===== src/rtl/uart_imem_loader_if.sv =====
// uart_imem_loader_if: instruction-memory write port from the UART loader.
// master drives imem_we/imem_addr/imem_wdata; slave is the imem side.
interface uart_imem_loader_if #(
   parameter int IMEM_ADDR_WIDTH = 10
);
   logic                       imem_we;
   logic [IMEM_ADDR_WIDTH-1:0] imem_addr;
   logic [31:0]                imem_wdata;

   modport master (
      output imem_we,
      output imem_addr,
      output imem_wdata
   );

   modport slave (
      input imem_we,
      input imem_addr,
      input imem_wdata
   );
endinterface


===== src/rtl/uart_imem_loader.sv =====
// uart_imem_loader: loads a program image from an 8N1 UART into imem
// and holds the CPU pipeline in reset until a load completes.
// Ports: clk, rst (sync, active high), rx (async serial line),
//   imem (write port: imem_we/imem_addr/imem_wdata), cpu_rst,
//   busy (load in progress), done (completion pulse), error (sticky).
// Frame: A5, N[7:0], N[15:8], N words as 4 LE bytes each.
// Define UART_IMEM_LOADER_CHECKSUM_EN to require a trailing XOR byte.
module uart_imem_loader #(
   parameter int CLKS_PER_BIT    = 868,
   parameter int IMEM_ADDR_WIDTH = 10
) (
   input  logic               clk,
   input  logic               rst,
   input  logic               rx,
   uart_imem_loader_if.master imem,
   output logic               cpu_rst,
   output logic               busy,
   output logic               done,
   output logic               error
);
   localparam int CW = $clog2(CLKS_PER_BIT);
   localparam logic [16:0] DEPTH = 17'd1 << IMEM_ADDR_WIDTH;
   localparam logic [7:0]  SYNC_BYTE = 8'hA5;

   typedef enum logic [1:0] {
      RX_IDLE, RX_START, RX_DATA, RX_STOP
   } rx_state_t;

   typedef enum logic [2:0] {
      L_SYNC, L_LEN0, L_LEN1, L_DATA
`ifdef UART_IMEM_LOADER_CHECKSUM_EN
      , L_CSUM
`endif
   } ld_state_t;

   // ---------------- rx synchronizer ----------------
   logic rx_q1, rx_s;

   always_ff @(posedge clk) begin
      if (rst) begin
         rx_q1 <= 1'b1;
         rx_s  <= 1'b1;
      end else begin
         rx_q1 <= rx;
         rx_s  <= rx_q1;
      end
   end

   // ---------------- rx fsm ----------------
   rx_state_t     rx_state, rx_next;
   logic [CW-1:0] rx_cnt;
   logic [2:0]    bit_idx;
   logic [7:0]    rx_byte;
   logic          half_tick, full_tick;
   logic          byte_valid, frame_err;

   assign half_tick = rx_cnt == CW'(CLKS_PER_BIT / 2 - 1);
   assign full_tick = rx_cnt == CW'(CLKS_PER_BIT - 1);

   always_ff @(posedge clk) begin
      if (rst) rx_state <= RX_IDLE;
      else     rx_state <= rx_next;
   end

   always_comb begin
      rx_next = rx_state;
      unique case (rx_state)
         RX_IDLE:  if (!rx_s) rx_next = RX_START;
         RX_START: if (half_tick) rx_next = rx_s ? RX_IDLE : RX_DATA;
         RX_DATA:  if (full_tick && bit_idx == 3'd7) rx_next = RX_STOP;
         RX_STOP:  if (full_tick) rx_next = RX_IDLE;
         default:  rx_next = RX_IDLE;
      endcase
   end

   always_comb begin
      byte_valid = 1'b0;
      frame_err  = 1'b0;
      if (rx_state == RX_STOP && full_tick) begin
         byte_valid = rx_s;
         frame_err  = !rx_s;
      end
   end

   always_ff @(posedge clk) begin
      if (rst) begin
         rx_cnt  <= '0;
         bit_idx <= '0;
         rx_byte <= '0;
      end else begin
         unique case (rx_state)
            RX_IDLE: begin
               rx_cnt  <= '0;
               bit_idx <= '0;
            end
            RX_START: rx_cnt <= half_tick ? '0 : rx_cnt + 1'b1;
            RX_DATA: begin
               rx_cnt <= full_tick ? '0 : rx_cnt + 1'b1;
               if (full_tick) begin
                  rx_byte <= {rx_s, rx_byte[7:1]};
                  bit_idx <= bit_idx + 3'd1;
               end
            end
            RX_STOP: rx_cnt <= full_tick ? '0 : rx_cnt + 1'b1;
            default: rx_cnt <= '0;
         endcase
      end
   end

   // ---------------- loader fsm ----------------
   ld_state_t ld_state, ld_next;
   logic [7:0]  len_lo;
   logic [15:0] len, n_word, word_idx;
   logic [1:0]  byte_cnt;
   logic [23:0] wbuf;
   logic        len_zero, len_big, last_word;
   logic        sync_hit, len_lo_we, len_we, data_byte;
   logic        wr_word, finish, fail;
   logic        we_q, done_q;
   logic [IMEM_ADDR_WIDTH-1:0] addr_q;
   logic [31:0] wdata_q;
`ifdef UART_IMEM_LOADER_CHECKSUM_EN
   logic [7:0]  csum;
`endif

   assign n_word    = {rx_byte, len_lo};
   assign len_zero  = n_word == 16'd0;
   assign len_big   = {1'b0, n_word} > DEPTH;
   assign last_word = word_idx == len - 16'd1;

   always_ff @(posedge clk) begin
      if (rst) ld_state <= L_SYNC;
      else     ld_state <= ld_next;
   end

   always_comb begin
      ld_next = ld_state;
      if (frame_err) begin
         ld_next = L_SYNC;
      end else if (byte_valid) begin
         unique case (ld_state)
            L_SYNC: if (rx_byte == SYNC_BYTE) ld_next = L_LEN0;
            L_LEN0: ld_next = L_LEN1;
            L_LEN1: ld_next = (len_zero || len_big) ? L_SYNC : L_DATA;
            L_DATA: if (byte_cnt == 2'd3 && last_word)
`ifdef UART_IMEM_LOADER_CHECKSUM_EN
               ld_next = L_CSUM;
            L_CSUM: ld_next = L_SYNC;
`else
               ld_next = L_SYNC;
`endif
            default: ld_next = L_SYNC;
         endcase
      end
   end

   always_comb begin
      sync_hit  = 1'b0;
      len_lo_we = 1'b0;
      len_we    = 1'b0;
      data_byte = 1'b0;
      wr_word   = 1'b0;
      finish    = 1'b0;
      fail      = frame_err;
      if (byte_valid) begin
         unique case (ld_state)
            L_SYNC: sync_hit = rx_byte == SYNC_BYTE;
            L_LEN0: len_lo_we = 1'b1;
            L_LEN1: begin
               len_we = 1'b1;
               finish = len_zero;
               fail   = len_big;
            end
            L_DATA: begin
               data_byte = 1'b1;
               wr_word   = byte_cnt == 2'd3;
`ifndef UART_IMEM_LOADER_CHECKSUM_EN
               finish    = wr_word && last_word;
`endif
            end
`ifdef UART_IMEM_LOADER_CHECKSUM_EN
            L_CSUM: begin
               finish = rx_byte == csum;
               fail   = rx_byte != csum;
            end
`endif
            default: ;
         endcase
      end
   end

   // Write strobe, done and cpu_rst release all land one cycle after
   // the deciding byte_valid, so done coincides with the last write.
   always_ff @(posedge clk) begin
      if (rst) begin
         we_q     <= 1'b0;
         done_q   <= 1'b0;
         addr_q   <= '0;
         wdata_q  <= '0;
         cpu_rst  <= 1'b1;
         error    <= 1'b0;
         len_lo   <= '0;
         len      <= '0;
         word_idx <= '0;
         byte_cnt <= '0;
         wbuf     <= '0;
`ifdef UART_IMEM_LOADER_CHECKSUM_EN
         csum     <= '0;
`endif
      end else begin
         we_q   <= wr_word;
         done_q <= finish;
         if (sync_hit) begin
            error    <= 1'b0;
            cpu_rst  <= 1'b1;
            word_idx <= '0;
            byte_cnt <= '0;
`ifdef UART_IMEM_LOADER_CHECKSUM_EN
            csum     <= '0;
`endif
         end
         if (len_lo_we) len_lo <= rx_byte;
         if (len_we)    len    <= n_word;
         if (data_byte) begin
            byte_cnt <= byte_cnt + 2'd1;
            wbuf     <= {rx_byte, wbuf[23:8]};
`ifdef UART_IMEM_LOADER_CHECKSUM_EN
            csum     <= csum ^ rx_byte;
`endif
         end
         if (wr_word) begin
            addr_q   <= word_idx[IMEM_ADDR_WIDTH-1:0];
            wdata_q  <= {rx_byte, wbuf};
            word_idx <= word_idx + 16'd1;
         end
         if (finish) cpu_rst <= 1'b0;
         if (fail)   error   <= 1'b1;
      end
   end

   assign imem.imem_we    = we_q;
   assign imem.imem_addr  = addr_q;
   assign imem.imem_wdata = wdata_q;
   assign done = done_q;
   assign busy = ld_state != L_SYNC;
endmodule


===== src/flat_wrapper.sv =====
// flat-port wrapper written by rule: the top's interface ports become plain ports
module uart_imem_loader_flat 
#(
   parameter int CLKS_PER_BIT    = 868,
   parameter int IMEM_ADDR_WIDTH = 10
)
  (clk, rst, rx, cpu_rst, busy, done, error, imem_imem_we, imem_imem_addr, imem_imem_wdata);
  uart_imem_loader_if #(.IMEM_ADDR_WIDTH(IMEM_ADDR_WIDTH)) imem_i ();
  input  logic clk;
  input  logic rst;
  input  logic rx;
  output logic cpu_rst;
  output logic busy;
  output logic done;
  output logic error;
  output wire logic [$bits(imem_i.imem_we)-1:0] imem_imem_we;
  output wire logic [$bits(imem_i.imem_addr)-1:0] imem_imem_addr;
  output wire logic [$bits(imem_i.imem_wdata)-1:0] imem_imem_wdata;
  assign imem_imem_we = imem_i.imem_we;
  assign imem_imem_addr = imem_i.imem_addr;
  assign imem_imem_wdata = imem_i.imem_wdata;
  uart_imem_loader #(.CLKS_PER_BIT(CLKS_PER_BIT), .IMEM_ADDR_WIDTH(IMEM_ADDR_WIDTH)) u_core (.clk(clk), .rst(rst), .rx(rx), .imem(imem_i), .cpu_rst(cpu_rst), .busy(busy), .done(done), .error(error));
endmodule

===== config.mk =====
export PLATFORM = ihp-sg13g2
export DESIGN_NAME = uart_imem_loader_flat
export DESIGN_NICKNAME = d
export VERILOG_FILES = /design/src/rtl/uart_imem_loader_if.sv /design/src/rtl/uart_imem_loader.sv /design/src/flat_wrapper.sv
export SDC_FILE = /design/constraint.sdc
export NUM_CORES = 1
export LEC_CHECK = 0
export ABC_AREA = 1
export BUFFER_PORTS_ARGS = -buffer_cell sg13g2_buf_2
export CAP_MARGIN = 20
export CORE_ASPECT_RATIO = 0.9
export CORE_UTILIZATION = 60
export DETAILED_ROUTE_END_ITERATION = 7
export PLACE_DENSITY = 0.83
export SYNTH_ARGS = -nofsm -noshare
export SYNTH_HDL_FRONTEND = slang
export SYNTH_SLANG_ARGS = --single-unit

===== constraint.sdc =====
create_clock -name clk -period 3.2 [get_ports clk]
set_input_delay 0.48 -clock clk [delete_from_list [all_inputs] [get_ports clk]]
set_output_delay 0.48 -clock clk [all_outputs]
set_load 0.01 [all_outputs]

### Yosys cells after proc, flatten, opt, wreduce, memory -nomap -nowiden

Index checks and enable logic that the tools add are counted.

| operators by class | value |
|---|---|
| muxes and demuxes | 39 |
| add/sub/neg operators | 5 |
| magnitude comparators | 1 |
| equal/unequal tests | 19 |
| reductions and logical operators | 20 |

Operators with widths:

| cell | number |
|---|---|
| 16-bit 2-to-1 mux | 2 |
| 10-bit case mux with 3 select lines | 1 |
| 10-bit 2-to-1 mux | 2 |
| 1-bit 2-to-1 mux | 19 |
| 16-bit by 1-bit adder with 16-bit output (second input constant) | 1 |
| 16-bit equality test | 1 |
| 16-bit by 11-bit greater-than comparator with 1-bit output (second input constant) | 1 |
| 16-bit zero test | 1 |
| 2-bit 2-to-1 mux | 8 |
| 16-bit by 1-bit subtractor with 16-bit output (second input constant) | 1 |
| 2-bit by 1-bit != test with 1-bit output (second input constant) | 6 |
| 3-bit case mux with 4 select lines | 1 |
| 10-bit by 1-bit adder with 10-bit output (second input constant) | 1 |
| 10-bit equality test (second input constant) | 1 |
| 10-bit by 9-bit equality test with 1-bit output (second input constant) | 1 |
| 2-bit nonzero test | 5 |
| 3-bit 2-to-1 mux | 3 |
| 8-bit equality test (second input constant) | 1 |
| 2-bit case mux with 4 select lines | 1 |
| 2-bit equality test (second input constant) | 3 |
| 3-bit by 2-bit equality test with 1-bit output (second input constant) | 2 |
| 3-bit case mux with 2 select lines | 1 |
| 2-bit AND reduction | 2 |
| 4-bit AND reduction | 1 |
| 15 further kinds | 18 |

| word-level totals | value |
|---|---|
| bits in registers | 140 |
| word-level logic and storage cells | 102 |
| output and inout port bits | 47 |
| bits of input ports | 3 |

### Longest topological paths before layout

Gate-level depths: netlist of run 1.

| logic depth | value |
|---|---|
| depth after elaboration | 6 |
| depth in mapped cells | 20 |
| depth with buffers taken out | 20 |

### Worst setup path after synthesis of run 1

Ideal clock, no wire load.

| timing | value |
|---|---|
| path type | reg-to-reg |
| start | register u_core.word_idx[1] |
| end | register u_core.word_idx[15] |
| buffers on the path | 0 |
| arrival time | 1468 ps |
| data required time | 3076 ps |
| library setup time | 124 ps |
| period minus slack after synthesis | 1592 ps |
| setup slack | 1608 ps |
| cell stages (with the launch flop) | 21 |
| cells stage by stage | dfrbpq_1 > nand2_1 > nor2_2 > nand2_2 > nor2_1 > inv_1 > nor2_1 > inv_1 > nor2_1 > inv_1 > nor2_2 > nand2_2 > nor2_2 > nand2_2 > nor2_2 > nand2_2 > nor2_2 > nand2_2 > xnor2_1 > a22oi_1 > nor2_1 |

| between the ends | value |
|---|---|
| longest elaborated chain between the ends | 2 |

Ends and longest elaborated chain:

| item | line | source |
|---|---|---|
| start, declared | uart_imem_loader.sv:113 | `logic [15:0] len, n_word, word_idx;` |
| start signal, assigned | uart_imem_loader.sv:234 | `word_idx <= word_idx + 16'd1;` |
| 16-bit by 1-bit adder with 16-bit output | uart_imem_loader.sv:234 |  |
| 16-bit 2-to-1 mux | uart_imem_loader.sv:231 | `if (wr_word) begin` |

Every way passes these cells.
A chain may end at the register's enable or synchronous reset.

### Worst setup path after layout of run 1

| timing | value |
|---|---|
| start | register u_core.rx_cnt[4] |
| end | register u_core.word_idx[5] |

| between the ends | value |
|---|---|
| longest elaborated chain between the ends | 5 |
| elaborated cells on any way between the ends | 7 |
| classes of those cells | eq/ne (1); mux (4); reduce/logical (2) |

Ends and longest elaborated chain:

| item | line | source |
|---|---|---|
| start, declared | uart_imem_loader.sv:51 | `logic [CW-1:0] rx_cnt;` |
| start signal, assigned | uart_imem_loader.sv:96 | `RX_START: rx_cnt <= half_tick ? '0 : rx_cnt + 1'b1;` |
| start signal, assigned | uart_imem_loader.sv:98 | `rx_cnt <= full_tick ? '0 : rx_cnt + 1'b1;` |
| start signal, assigned | uart_imem_loader.sv:104 | `RX_STOP: rx_cnt <= full_tick ? '0 : rx_cnt + 1'b1;` |
| 10-bit equality test * | uart_imem_loader.sv:58 | `assign full_tick = rx_cnt == CW'(CLKS_PER_BIT - 1);` |
| 1-bit logical AND * | uart_imem_loader.sv:79 | `if (rx_state == RX_STOP && full_tick) begin` |
| 1-bit 2-to-1 mux * | uart_imem_loader.sv:79 |  |
| 1-bit 2-to-1 mux | uart_imem_loader.sv:165 | `if (byte_valid) begin` |
| 16-bit 2-to-1 mux / 2-bit nonzero test (equally long branches) | -- |  |

Every way passes the cells marked *; elsewhere a longest branch is shown, timed or not.

==> results of run 1 <==
worst max-delay path by stage:
stage,startpoint,endpoint,slack (ns),cells past startpoint
after floorplan,u_core.word_idx[1],u_core.word_idx[15],1.61,20
after global placement,u_core.rx_cnt[4],u_core.word_idx[4],1.21,13
after detailed placement,u_core.rx_cnt[4],u_core.word_idx[5],1.10,13
after CTS,u_core.rx_cnt[4],u_core.word_idx[5],1.10,13
after global routing,u_core.rx_cnt[4],u_core.word_idx[5],0.88,13
final,u_core.rx_cnt[4],u_core.word_idx[5],1.07,13
layout make-up:
cell class | instances | area, um^2 | area share [%]
Sequential cell | 139 | 6810 | 45.2
Multi-Input combinational cell | 483 | 4370 | 29.0
Clock buffer | 49 | 1500 | 9.97
Tie cell | 139 | 1010 | 6.69
Timing Repair Buffer | 94 | 771 | 5.11
Inverter | 101 | 555 | 3.68
Clock inverter | 11 | 59.9 | 0.397
worst reg2reg max path: cells and delay by family (launching register included):
kind	cells	stage delay (ns)
buffers and inverters	4	0.56
AOI/OAI and AO/OA	1	0.15
and+or+nand+nor	8	1.07
DFF	1	0.20
power breakdown:
group / total [mW] / internal (mW) / switching, mW
clock network: 2.10 / 1.49 / 0.615
registers: 2.36 / 2.35 / 0.00198
logic: 0.0591 / 0.0102 / 0.0489
total: 4.52 / 3.85 / 0.666
state kept, by name (all words and copies together), names as in the netlist:
name	flops
u_core.rx_state	2
u_core.error	1
u_core.len	16
u_core.done	1
u_core.ld_state	2
u_core.rx_cnt	10
u_core.rx_q1	1
u_core.len_lo	8
u_core.cpu_rst	1
u_core.imem.imem_addr	10
u_core.rx_byte	8
u_core.byte_cnt	2
u_core.bit_idx	3
u_core.rx_s	1
u_core.wbuf	24
u_core.word_idx	16
u_core.imem.imem_we	1
u_core.imem.imem_wdata	32
cell usage after synthesis:
library cell | instances | share of area, %
nor3_2 | 3 | 0.41
a221oi_1 | 9 | 1.1
a21o_1 | 2 | 0.21
xnor2_1 | 14 | 1.7
buf_4 | 1 | 0.12
inv_1 | 98 | 4.4
a21oi_1 | 94 | 7.1
nand3b_1 | 1 | 0.11
nor2_2 | 9 | 0.81
nor4_1 | 9 | 0.81
nand2_2 | 5 | 0.45
buf_1 | 33 | 2.0
buf_2 | 5 | 0.38
xor2_1 | 1 | 0.12
o21ai_1 | 106 | 8.0
inv_2 | 3 | 0.18
nand3_1 | 40 | 3.0
nor4_2 | 1 | 0.18
dfrbpq_1 | 139 | 57
nand2_1 | 90 | 5.4
and2_1 | 1 | 0.075
nand2b_1 | 6 | 0.45
or2_1 | 1 | 0.075
a22oi_1 | 3 | 0.27
nor2_1 | 49 | 3.0
tiehi | 1 | 0.060
and3_1 | 1 | 0.11
nor3_1 | 22 | 1.7
nor2b_1 | 7 | 0.53
nand4_1 | 9 | 0.81
kinds of logic (layout without fill, tap and decap cells):
logic type      Yosys count  after routing  share of synthesized area [%]
simple gates            254            254                           17.9
compound gates          214            214                           16.6
buf+inv                 140            255                           7.10
flops                   139            139                           56.5
xor+xnor                 15             15                           1.81
other cells               1            139                         0.0603
metal layers:
| metal | part of all wire [%] | vias to the layer above | GRT usage (%) |
|---|---|---|---|
| Metal3 | 41 | 175 | 14.3 |
| Metal1 | - | 3017 | - |
| Metal5 | 0.19 | - | 0 |
| Metal4 | 4.0 | 3 | 0.0865 |
| Metal2 | 55 | 2581 | 26.2 |
metrics by stage:
stage | instance area (um^2) | util (%) | instances
6_report | 15100 | 76.6 | 1016
5_1_grt | 15100 | 76.6 | 1016
3_3_place_gp | 13500 | 68.7 | 956
2_1_floorplan | 13000 | - | 901
4_1_cts | 15100 | 76.6 | 1016
3_5_place_dp | 13500 | 68.7 | 956
==> impl_metrics.csv, run 1 <==
group,metric,value,unit
clock_tree,cts_resized,0,
setup_path,worstPathCellList,"nor2_1 > nand3_1 > nor4_2 > nand3_1 > nor2_2 > inv_1 > nor2_2 > inv_2 > nor2_1 > buf_1 > buf_1 > nand2_1 > a221oi_1",
drt,drtIter0Drc,389,
setup_path,slowest_delay,0.23,ns
clock_tree,cts_tree,"done",
synth,yosysSeqAreaShare,56.5,%
placement,gp_congestion,0.448,
timing,relSlewSlack,87.2,%
layout,syn_to_final_growth,25.2,%
setup_path,r2r-start,"u_core.rx_cnt[4]",
clock_tree,insertion_delay,0.37,ns
drt,wl,21.8,mm
power_and_ir_drop,power.leakage,382,nW
drt,num_vias,5776,
timing,fmax,469,MHz
floorplan,start_util,61.2,%
outcome,failed_checks,"fanout limit",
layout,fin_nets,1010,
synth,netlist_instances,763,
global_route,grt_start_max_net_pins,17,
drt,drtAntennaViolNets,0,
drt,metal3_length,8.88,mm
job,cap_violations,0,
setup_path,worst-path-max-fanout,8,
placement,dp_hpwl,15.6,mm
drt,dr_wl_metal4,864,um
placement,dpl_worst_slack,1.10,ns
clock_tree,clock_sinks,139,
setup_path,path_buf_inv,4,
synth,ys_ff_latch,139,
layout,mostFrequentLayoutCells,"139 x dfrbpq_1, 139 x tiehi, 109 x inv_1, 106 x o21ai_1, 94 x a21oi_1",
setup_path,cp.required,3.42,ns
clock_tree,cts_buffers,49,
synth,syn_avg_cell_area,15.8,um^2
clock_tree,holdBufCountCts,0,
setup_path,worst-r2r-setup-slack,1.07,ns
clock_tree,cts_max_path_buffers,3,
timing,worst_pin_slew,0.320,ns
power_and_ir_drop,p_per_area,300,nW/um^2
placement,numPortBuffers,49,
worst_hold_path,holdPathEnd,"u_core.rx_s",
floorplan,die-area,31200,um^2
worst_hold_path,hold_class,"reg -> reg",
floorplan,core_area,19700,um^2
timing,final.setup_skew,0.0122,ns
synth,synth_area,12000,um^2
timing,setup_slack,1.07,ns
clock_tree,h-tree-depth,5,
floorplan,fp.dieH,169,um
synth,synth_cell_types,30,
power_and_ir_drop,max-vdd-ir-drop,0.00363,V
clock_tree,cts_setup_buffers,0,
timing,rsz0062_at_grt,"no",
timing,hold_ws,0.274,ns
setup_path,reg2reg_to,"u_core.word_idx[5]",
setup_path,slowest_stage,"nor2_1",
global_route,antenna_found_initial,0,
setup_path,critical_path.top_delay_family,"simple AND/OR/NAND/NOR gates",
global_route,grt_pass1_wl,36.1,mm
outcome,status,"complete, but fails checks",
floorplan,pin_count,50,
timing,tns,0,ns
timing,min_period_over_period,66.6,%
timing,min_period,2.13,ns
layout,n_antenna_cell,0,
setup_path,start_kind,"flip-flop",
floorplan,taps,0,
timing,setup-violations-final,0,
drt,via_per_inst,5.69,
clock_tree,root_buffer,"buf_8",
worst_hold_path,hold-path-cell-count,1,
setup_path,path_class,"reg -> reg",
setup_path,cp.arrival,2.35,ns
drt,remaining_drc_errors,0,
timing,drv_fanout,1,
global_route,grt-ovfl-total,0,
floorplan,die_w,184,um
global_route,grt_pass1_vias,5684,
drt,routedWlPerCell,21.4,um
clock_tree,clkTransAtPathRegs,0.02,ns
floorplan,placementRows,35,
drt,firstDrtPassIters,5,
timing,hold_viol,0,
global_route,gr-usage-all-layers,9.82,%
synth,ys_warn_count,1,
setup_path,critPathCaptureType,"flip-flop",
worst_hold_path,hp-start,"u_core.rx_q1",
timing,slew_violations,0,
layout,nFillCells,849,
layout,drive_above_1_share,11.7,%
setup_path,reg2reg_depth,13,
power_and_ir_drop,power,4.52,mW
drt,wl_metal2,12.0,mm
(Power assumes the default switching activity.)
==> run 2, diff against run 1 <==
--- a/config.mk
+++ b/config.mk
@@ -9,9 +9,9 @@
 export BUFFER_PORTS_ARGS = -buffer_cell sg13g2_buf_2
 export CAP_MARGIN = 20
 export CORE_ASPECT_RATIO = 0.9
-export CORE_UTILIZATION = 60
+export CORE_UTILIZATION = 59
 export DETAILED_ROUTE_END_ITERATION = 7
-export PLACE_DENSITY = 0.83
+export PLACE_DENSITY = 0.81
 export SYNTH_ARGS = -nofsm -noshare
 export SYNTH_HDL_FRONTEND = slang
 export SYNTH_SLANG_ARGS = --single-unit
==> constraint.sdc (replaced) <==
create_clock -name clk -period 2 [get_ports clk]
set_input_delay 0.3 -clock clk [delete_from_list [all_inputs] [get_ports clk]]
set_output_delay 0.3 -clock clk [all_outputs]
set_load 0.01 [all_outputs]
==> impl_metrics.csv, run 2 (synthesis results as in run 1) <==
group,metric,value,unit
setup_path,path_class,"reg -> reg",
floorplan,fp.dieH,171,um
layout,regArea,6820,um^2
job,cap_violations,0,
global_route,grt-ovfl-total,0,
timing,slew_violations,0,
floorplan,die_w,186,um
timing,min_period,1.89,ns
setup_path,start_kind,"flip-flop",
timing,final.setup_skew,0.00612,ns
drt,remaining_drc_errors,0,
timing,fmax,529,MHz
clock_tree,cts_buffers,49,
clock_tree,holdBufCountCts,0,
timing,setup_slack,0.109,ns
floorplan,die-area,31700,um^2
layout,postLayoutCellArea,15300,um^2
floorplan,start_util,60.6,%
layout,nFillCells,819,
setup_path,worst-path-max-fanout,4,
drt,drtIter0Drc,253,
outcome,failed_checks,"fanout limit",
drt,drtAntennaViolNets,0,
layout,syn_to_final_growth,27.0,%
drt,firstDrtPassIters,4,
floorplan,taps,0,
clock_tree,cts_tree,"done",
global_route,gr-usage-all-layers,9.38,%
clock_tree,clkTransAtPathRegs,0.03,ns
layout,finalNonFillerCells,1034,
power_and_ir_drop,max-vdd-ir-drop,0.00960,V
placement,dp.cells,967,
timing,drv_fanout,1,
layout,n_antenna_cell,0,
layout,multi_input_area,4410,um^2
global_route,grt_start_max_net_pins,17,
layout,drive_above_1_share,13.4,%
power_and_ir_drop,power.leakage,388,nW
placement,dp_hpwl,15.4,mm
outcome,status,"complete, but fails checks",
layout,fin_nets,1028,
layout,largest_register_ff_count,32,
drt,num_vias,5789,
global_route,antenna_found_initial,0,
timing,rsz0062_at_grt,"yes",
drt,routedWlPerCell,20.9,um
layout,final_util,76.9,%
clock_tree,root_buffer,"buf_8",
timing,hold_ws,0.104,ns
timing,hold_viol,0,
clock_tree,insertion_delay,0.37,ns
placement,dpl_cell_area,13600,um^2
floorplan,placementRows,35,
timing,setup-violations-final,0,
placement,gp_congestion,0.452,
timing,relSlewSlack,88.3,%
power_and_ir_drop,p_per_area,474,nW/um^2
drt,wl,21.6,mm
timing,min_period_over_period,94.6,%
setup_path,cp.arrival,2.14,ns
floorplan,core_area,19900,um^2
worst_hold_path,hold_class,"in -> reg",
clock_tree,h-tree-depth,5,
clock_tree,clock_sinks,139,
layout,mostFrequentLayoutCell,"tiehi",
timing,worst_pin_slew,0.294,ns
floorplan,pin_count,50,
layout,mostFrequentLayoutCells,"139 x tiehi, 135 x dfrbpq_1, 108 x inv_1, 106 x o21ai_1, 94 x a21oi_1",
setup_path,critPathCaptureType,"flip-flop",
setup_path,cp.required,2.25,ns
placement,numPortBuffers,49,
global_route,grt_pass1_wl,34.7,mm
clock_tree,cts_max_path_buffers,3,
placement,dpl_worst_slack,0.113,ns
drt,via_per_inst,5.60,
global_route,grt_pass1_vias,5621,
run 2: worst max-delay path, stage by stage, from the launching register on:
cell	delay, ns
dfrbpq_2	0.21
nor2_2	0.08
nand4_1	0.18
nor3_2	0.20
nand3_1	0.12
buf_4	0.10
nor3_2	0.09
nand3_1	0.16
nand2_1	0.07
nand2_1	0.05
nand2_1	0.04
nand3_1	0.10
nor3_2	0.17
nor2b_2	0.07
nor3_1	0.09
nor2b_1	0.05
run 2: timing repair:
item | in CTS | in global routing
setup endpoints to repair | 0 | 13
setup buffers | 0 | 7
gates resized for setup | 0 | 11
run 2: worst paths after layout:
path,endpoint,start,slack (ns),depth (start not counted)
max,u_core.ld_state[1],u_core.len[1],0.11,15
min,u_core.rx_q1,rx,0.10,2
max reg2reg,u_core.ld_state[1],u_core.len[1],0.11,15
min reg2reg,u_core.rx_s,u_core.rx_q1,0.27,1
run 2: area by class of cell:
cell class | instances | share of cell area [%]
Sequential cell | 139 | 44.6
Multi-Input combinational cell | 483 | 28.8
Clock buffer | 49 | 9.84
Tie cell | 139 | 6.60
Timing Repair Buffer | 112 | 6.11
Inverter | 101 | 3.64
Clock inverter | 11 | 0.392
run 2: power by group:
group          switching [mW]  internal (mW)
clock                    1.01           2.38
combinational          0.0769         0.0168
sequential            0.00308           3.77
total                    1.09           6.17
run 2: per-layer routing:
metal / up-vias / wire, um / GRT usage (%)
Metal5: - / 0 / 0
Metal4: 0 / 819 / 0.0850
Metal1: 3060 / - / -
Metal3: 134 / 9050 / 14.1
Metal2: 2595 / 11700 / 24.4
run 2: metrics by stage:
stage / TNS, ns / total power, mW
6_report: 0 / 7.25
5_1_grt: -0.117 / 7.43
4_1_cts: 0 / 7.26
3_5_place_dp: 0 / 3.88
3_3_place_gp: 0 / 3.88
2_1_floorplan: 0 / 3.87
==> run 3, diff against run 2 <==
--- a/config.mk
+++ b/config.mk
@@ -6,12 +6,12 @@
 export NUM_CORES = 1
 export LEC_CHECK = 0
 export ABC_AREA = 1
-export BUFFER_PORTS_ARGS = -buffer_cell sg13g2_buf_2
 export CAP_MARGIN = 20
 export CORE_ASPECT_RATIO = 0.9
-export CORE_UTILIZATION = 59
+export CORE_UTILIZATION = 60
 export DETAILED_ROUTE_END_ITERATION = 7
-export PLACE_DENSITY = 0.81
+export DONT_BUFFER_PORTS = 1
+export PLACE_DENSITY = 0.8
 export SYNTH_ARGS = -nofsm -noshare
 export SYNTH_HDL_FRONTEND = slang
 export SYNTH_SLANG_ARGS = --single-unit
==> constraint.sdc (replaced) <==
create_clock -name clk -period 2.3 [get_ports clk]
set_input_delay 0.345 -clock clk [delete_from_list [all_inputs] [get_ports clk]]
set_output_delay 0.345 -clock clk [all_outputs]
set_load 0.01 [all_outputs]
==> impl_metrics.csv, run 3 (synthesis results as in run 1) <==
group,metric,value,unit
clock_tree,cts_max_path_buffers,3,
drt,drtIter0Drc,374,
layout,fin_nets,959,
global_route,gr-usage-all-layers,9.59,%
placement,numPortBuffers,0,
power_and_ir_drop,max-vdd-ir-drop,0.00437,V
clock_tree,insertion_delay,0.37,ns
clock_tree,clock_sinks,139,
layout,mostFrequentLayoutCells,"139 x dfrbpq_1, 139 x tiehi, 109 x inv_1, 106 x o21ai_1, 94 x a21oi_1",
placement,dpl_worst_slack,0.290,ns
drt,firstDrtPassIters,4,
power_and_ir_drop,power.leakage,411,nW
timing,min_period_over_period,89.3,%
floorplan,die_w,184,um
global_route,grt_pass1_vias,5503,
global_route,grt_start_max_net_pins,35,
layout,largest_register_ff_count,32,
worst_hold_path,hold_class,"in -> reg",
outcome,status,"complete, but fails checks",
worst_hold_path,hp-start,"rst",
drt,via_per_inst,5.78,
timing,final.setup_skew,0.0120,ns
clock_tree,cts_tree,"done",
placement,gp_congestion,0.488,
global_route,grt_pass1_wl,35.1,mm
timing,fmax,487,MHz
setup_path,cp.arrival,2.29,ns
setup_path,start_kind,"flip-flop",
timing,min_period,2.05,ns
drt,routedWlPerCell,22.6,um
drt,drtAntennaViolNets,0,
global_route,grt-ovfl-total,0,
timing,slew_violations,0,
global_route,antenna_found_initial,0,
clock_tree,cts_buffers,49,
drt,remaining_drc_errors,0,
drt,topRoutingLayerUsed,"Metal4",
timing,hold_viol,0,
setup_path,cp-startpoint,"u_core.rx_cnt[0]",
layout,drive_above_1_share,7.56,%
floorplan,start_util,61.2,%
drt,dr_wl_metal4,758,um
timing,rsz0062_at_grt,"no",
job,cap_violations,0,
layout,syn_to_final_growth,21.5,%
timing,setup-violations-final,0,
placement,dp_hpwl,15.8,mm
clock_tree,root_buffer,"buf_8",
clock_tree,cts_setup_buffers,0,
floorplan,taps,0,
floorplan,fp.dieH,169,um
timing,relSlewSlack,83.7,%
layout,final_util,74.3,%
floorplan,core_area,19700,um^2
timing,drv_fanout,1,
floorplan,placementRows,35,
drt,num_vias,5576,
clock_tree,h-tree-depth,5,
setup_path,r2r-start,"u_core.rx_cnt[0]",
layout,nFillCells,827,
timing,setup_slack,0.247,ns
drt,wl,21.8,mm
drt,metal3_length,9.20,mm
outcome,failed_checks,"fanout limit",
setup_path,path_class,"reg -> reg",
drt,wl_metal2,11.8,mm
layout,n_antenna_cell,0,
power_and_ir_drop,p_per_area,431,nW/um^2
floorplan,die-area,31200,um^2
clock_tree,clkTransAtPathRegs,0.02,ns
setup_path,worst-path-max-fanout,6,
timing,tns,0,ns
timing,worst_pin_slew,0.409,ns
power_and_ir_drop,power,6.30,mW
setup_path,critPathCaptureType,"flip-flop",
setup_path,cp.required,2.53,ns
floorplan,pin_count,50,
run 3: cell count changes in the layout (fill, tap and decap cells not counted), sizes merged:
cell  before  now
buf      161   92
run 3: metal layers:
| layer | GRT usage, % | up-vias |
|---|---|---|
| Metal1 | - | 2916 |
| Metal2 | 24.7 | 2526 |
| Metal5 | 0 | - |
| Metal4 | 0.0721 | 0 |
| Metal3 | 14.6 | 134 |
run 3: repair_timing:
item | in CTS | in global routing
resized for setup | 0 | 1
setup endpoints to repair | 0 | 2
hold buffers | 0 | 0
run 3: final timing paths:
kind | endpoint | slack (ns) | depth (start not counted)
setup / recovery | u_core.imem.imem_wdata[2] | 0.25 | 13
hold reg to reg | u_core.rx_s | 0.27 | 1
hold / removal | u_core.error | 0.04 | 1
setup reg to reg | u_core.imem.imem_wdata[2] | 0.25 | 13
run 3: final cells by class:
class	count	area [um^2]	share of cell area, %
clock buffers	49	1500	10.3
inverters	101	555	3.80
multi-input cells	483	4370	29.9
tie cells	139	1010	6.90
clock inverters	11	59.9	0.409
flip-flops and latches	139	6810	46.6
repair buffers	43	318	2.17
run 3: critical path, stage by stage (launching register included):
cell and delay [ns]:
dfrbpq_1 0.20, nand2_1 0.16, inv_1 0.11, nand2_1 0.07
nor4_1 0.22, nand3_1 0.11, nor2_1 0.12, nand3_1 0.14
buf_1 0.16, buf_1 0.15, buf_1 0.14, buf_1 0.13
buf_1 0.12, a21oi_1 0.09
run 3: where the power goes:
| group | switching, mW | total [mW] | internal (mW) |
|---|---|---|---|
| logic | 0.0603 | 0.0723 | 0.0120 |
| clock network | 0.880 | 2.95 | 2.07 |
| registers | 0.00243 | 3.28 | 3.27 |
run 3: metrics by stage:
step | cell area [um^2] | instances | hold WS (ns)
2_1_floorplan | 13000 | 901 | 0.253
3_3_place_gp | 13100 | 905 | 0.258
3_5_place_dp | 13100 | 905 | 0.265
4_1_cts | 14600 | 965 | 0.0336
5_1_grt | 14600 | 965 | 0.0171
6_report | 14600 | 965 | 0.0366
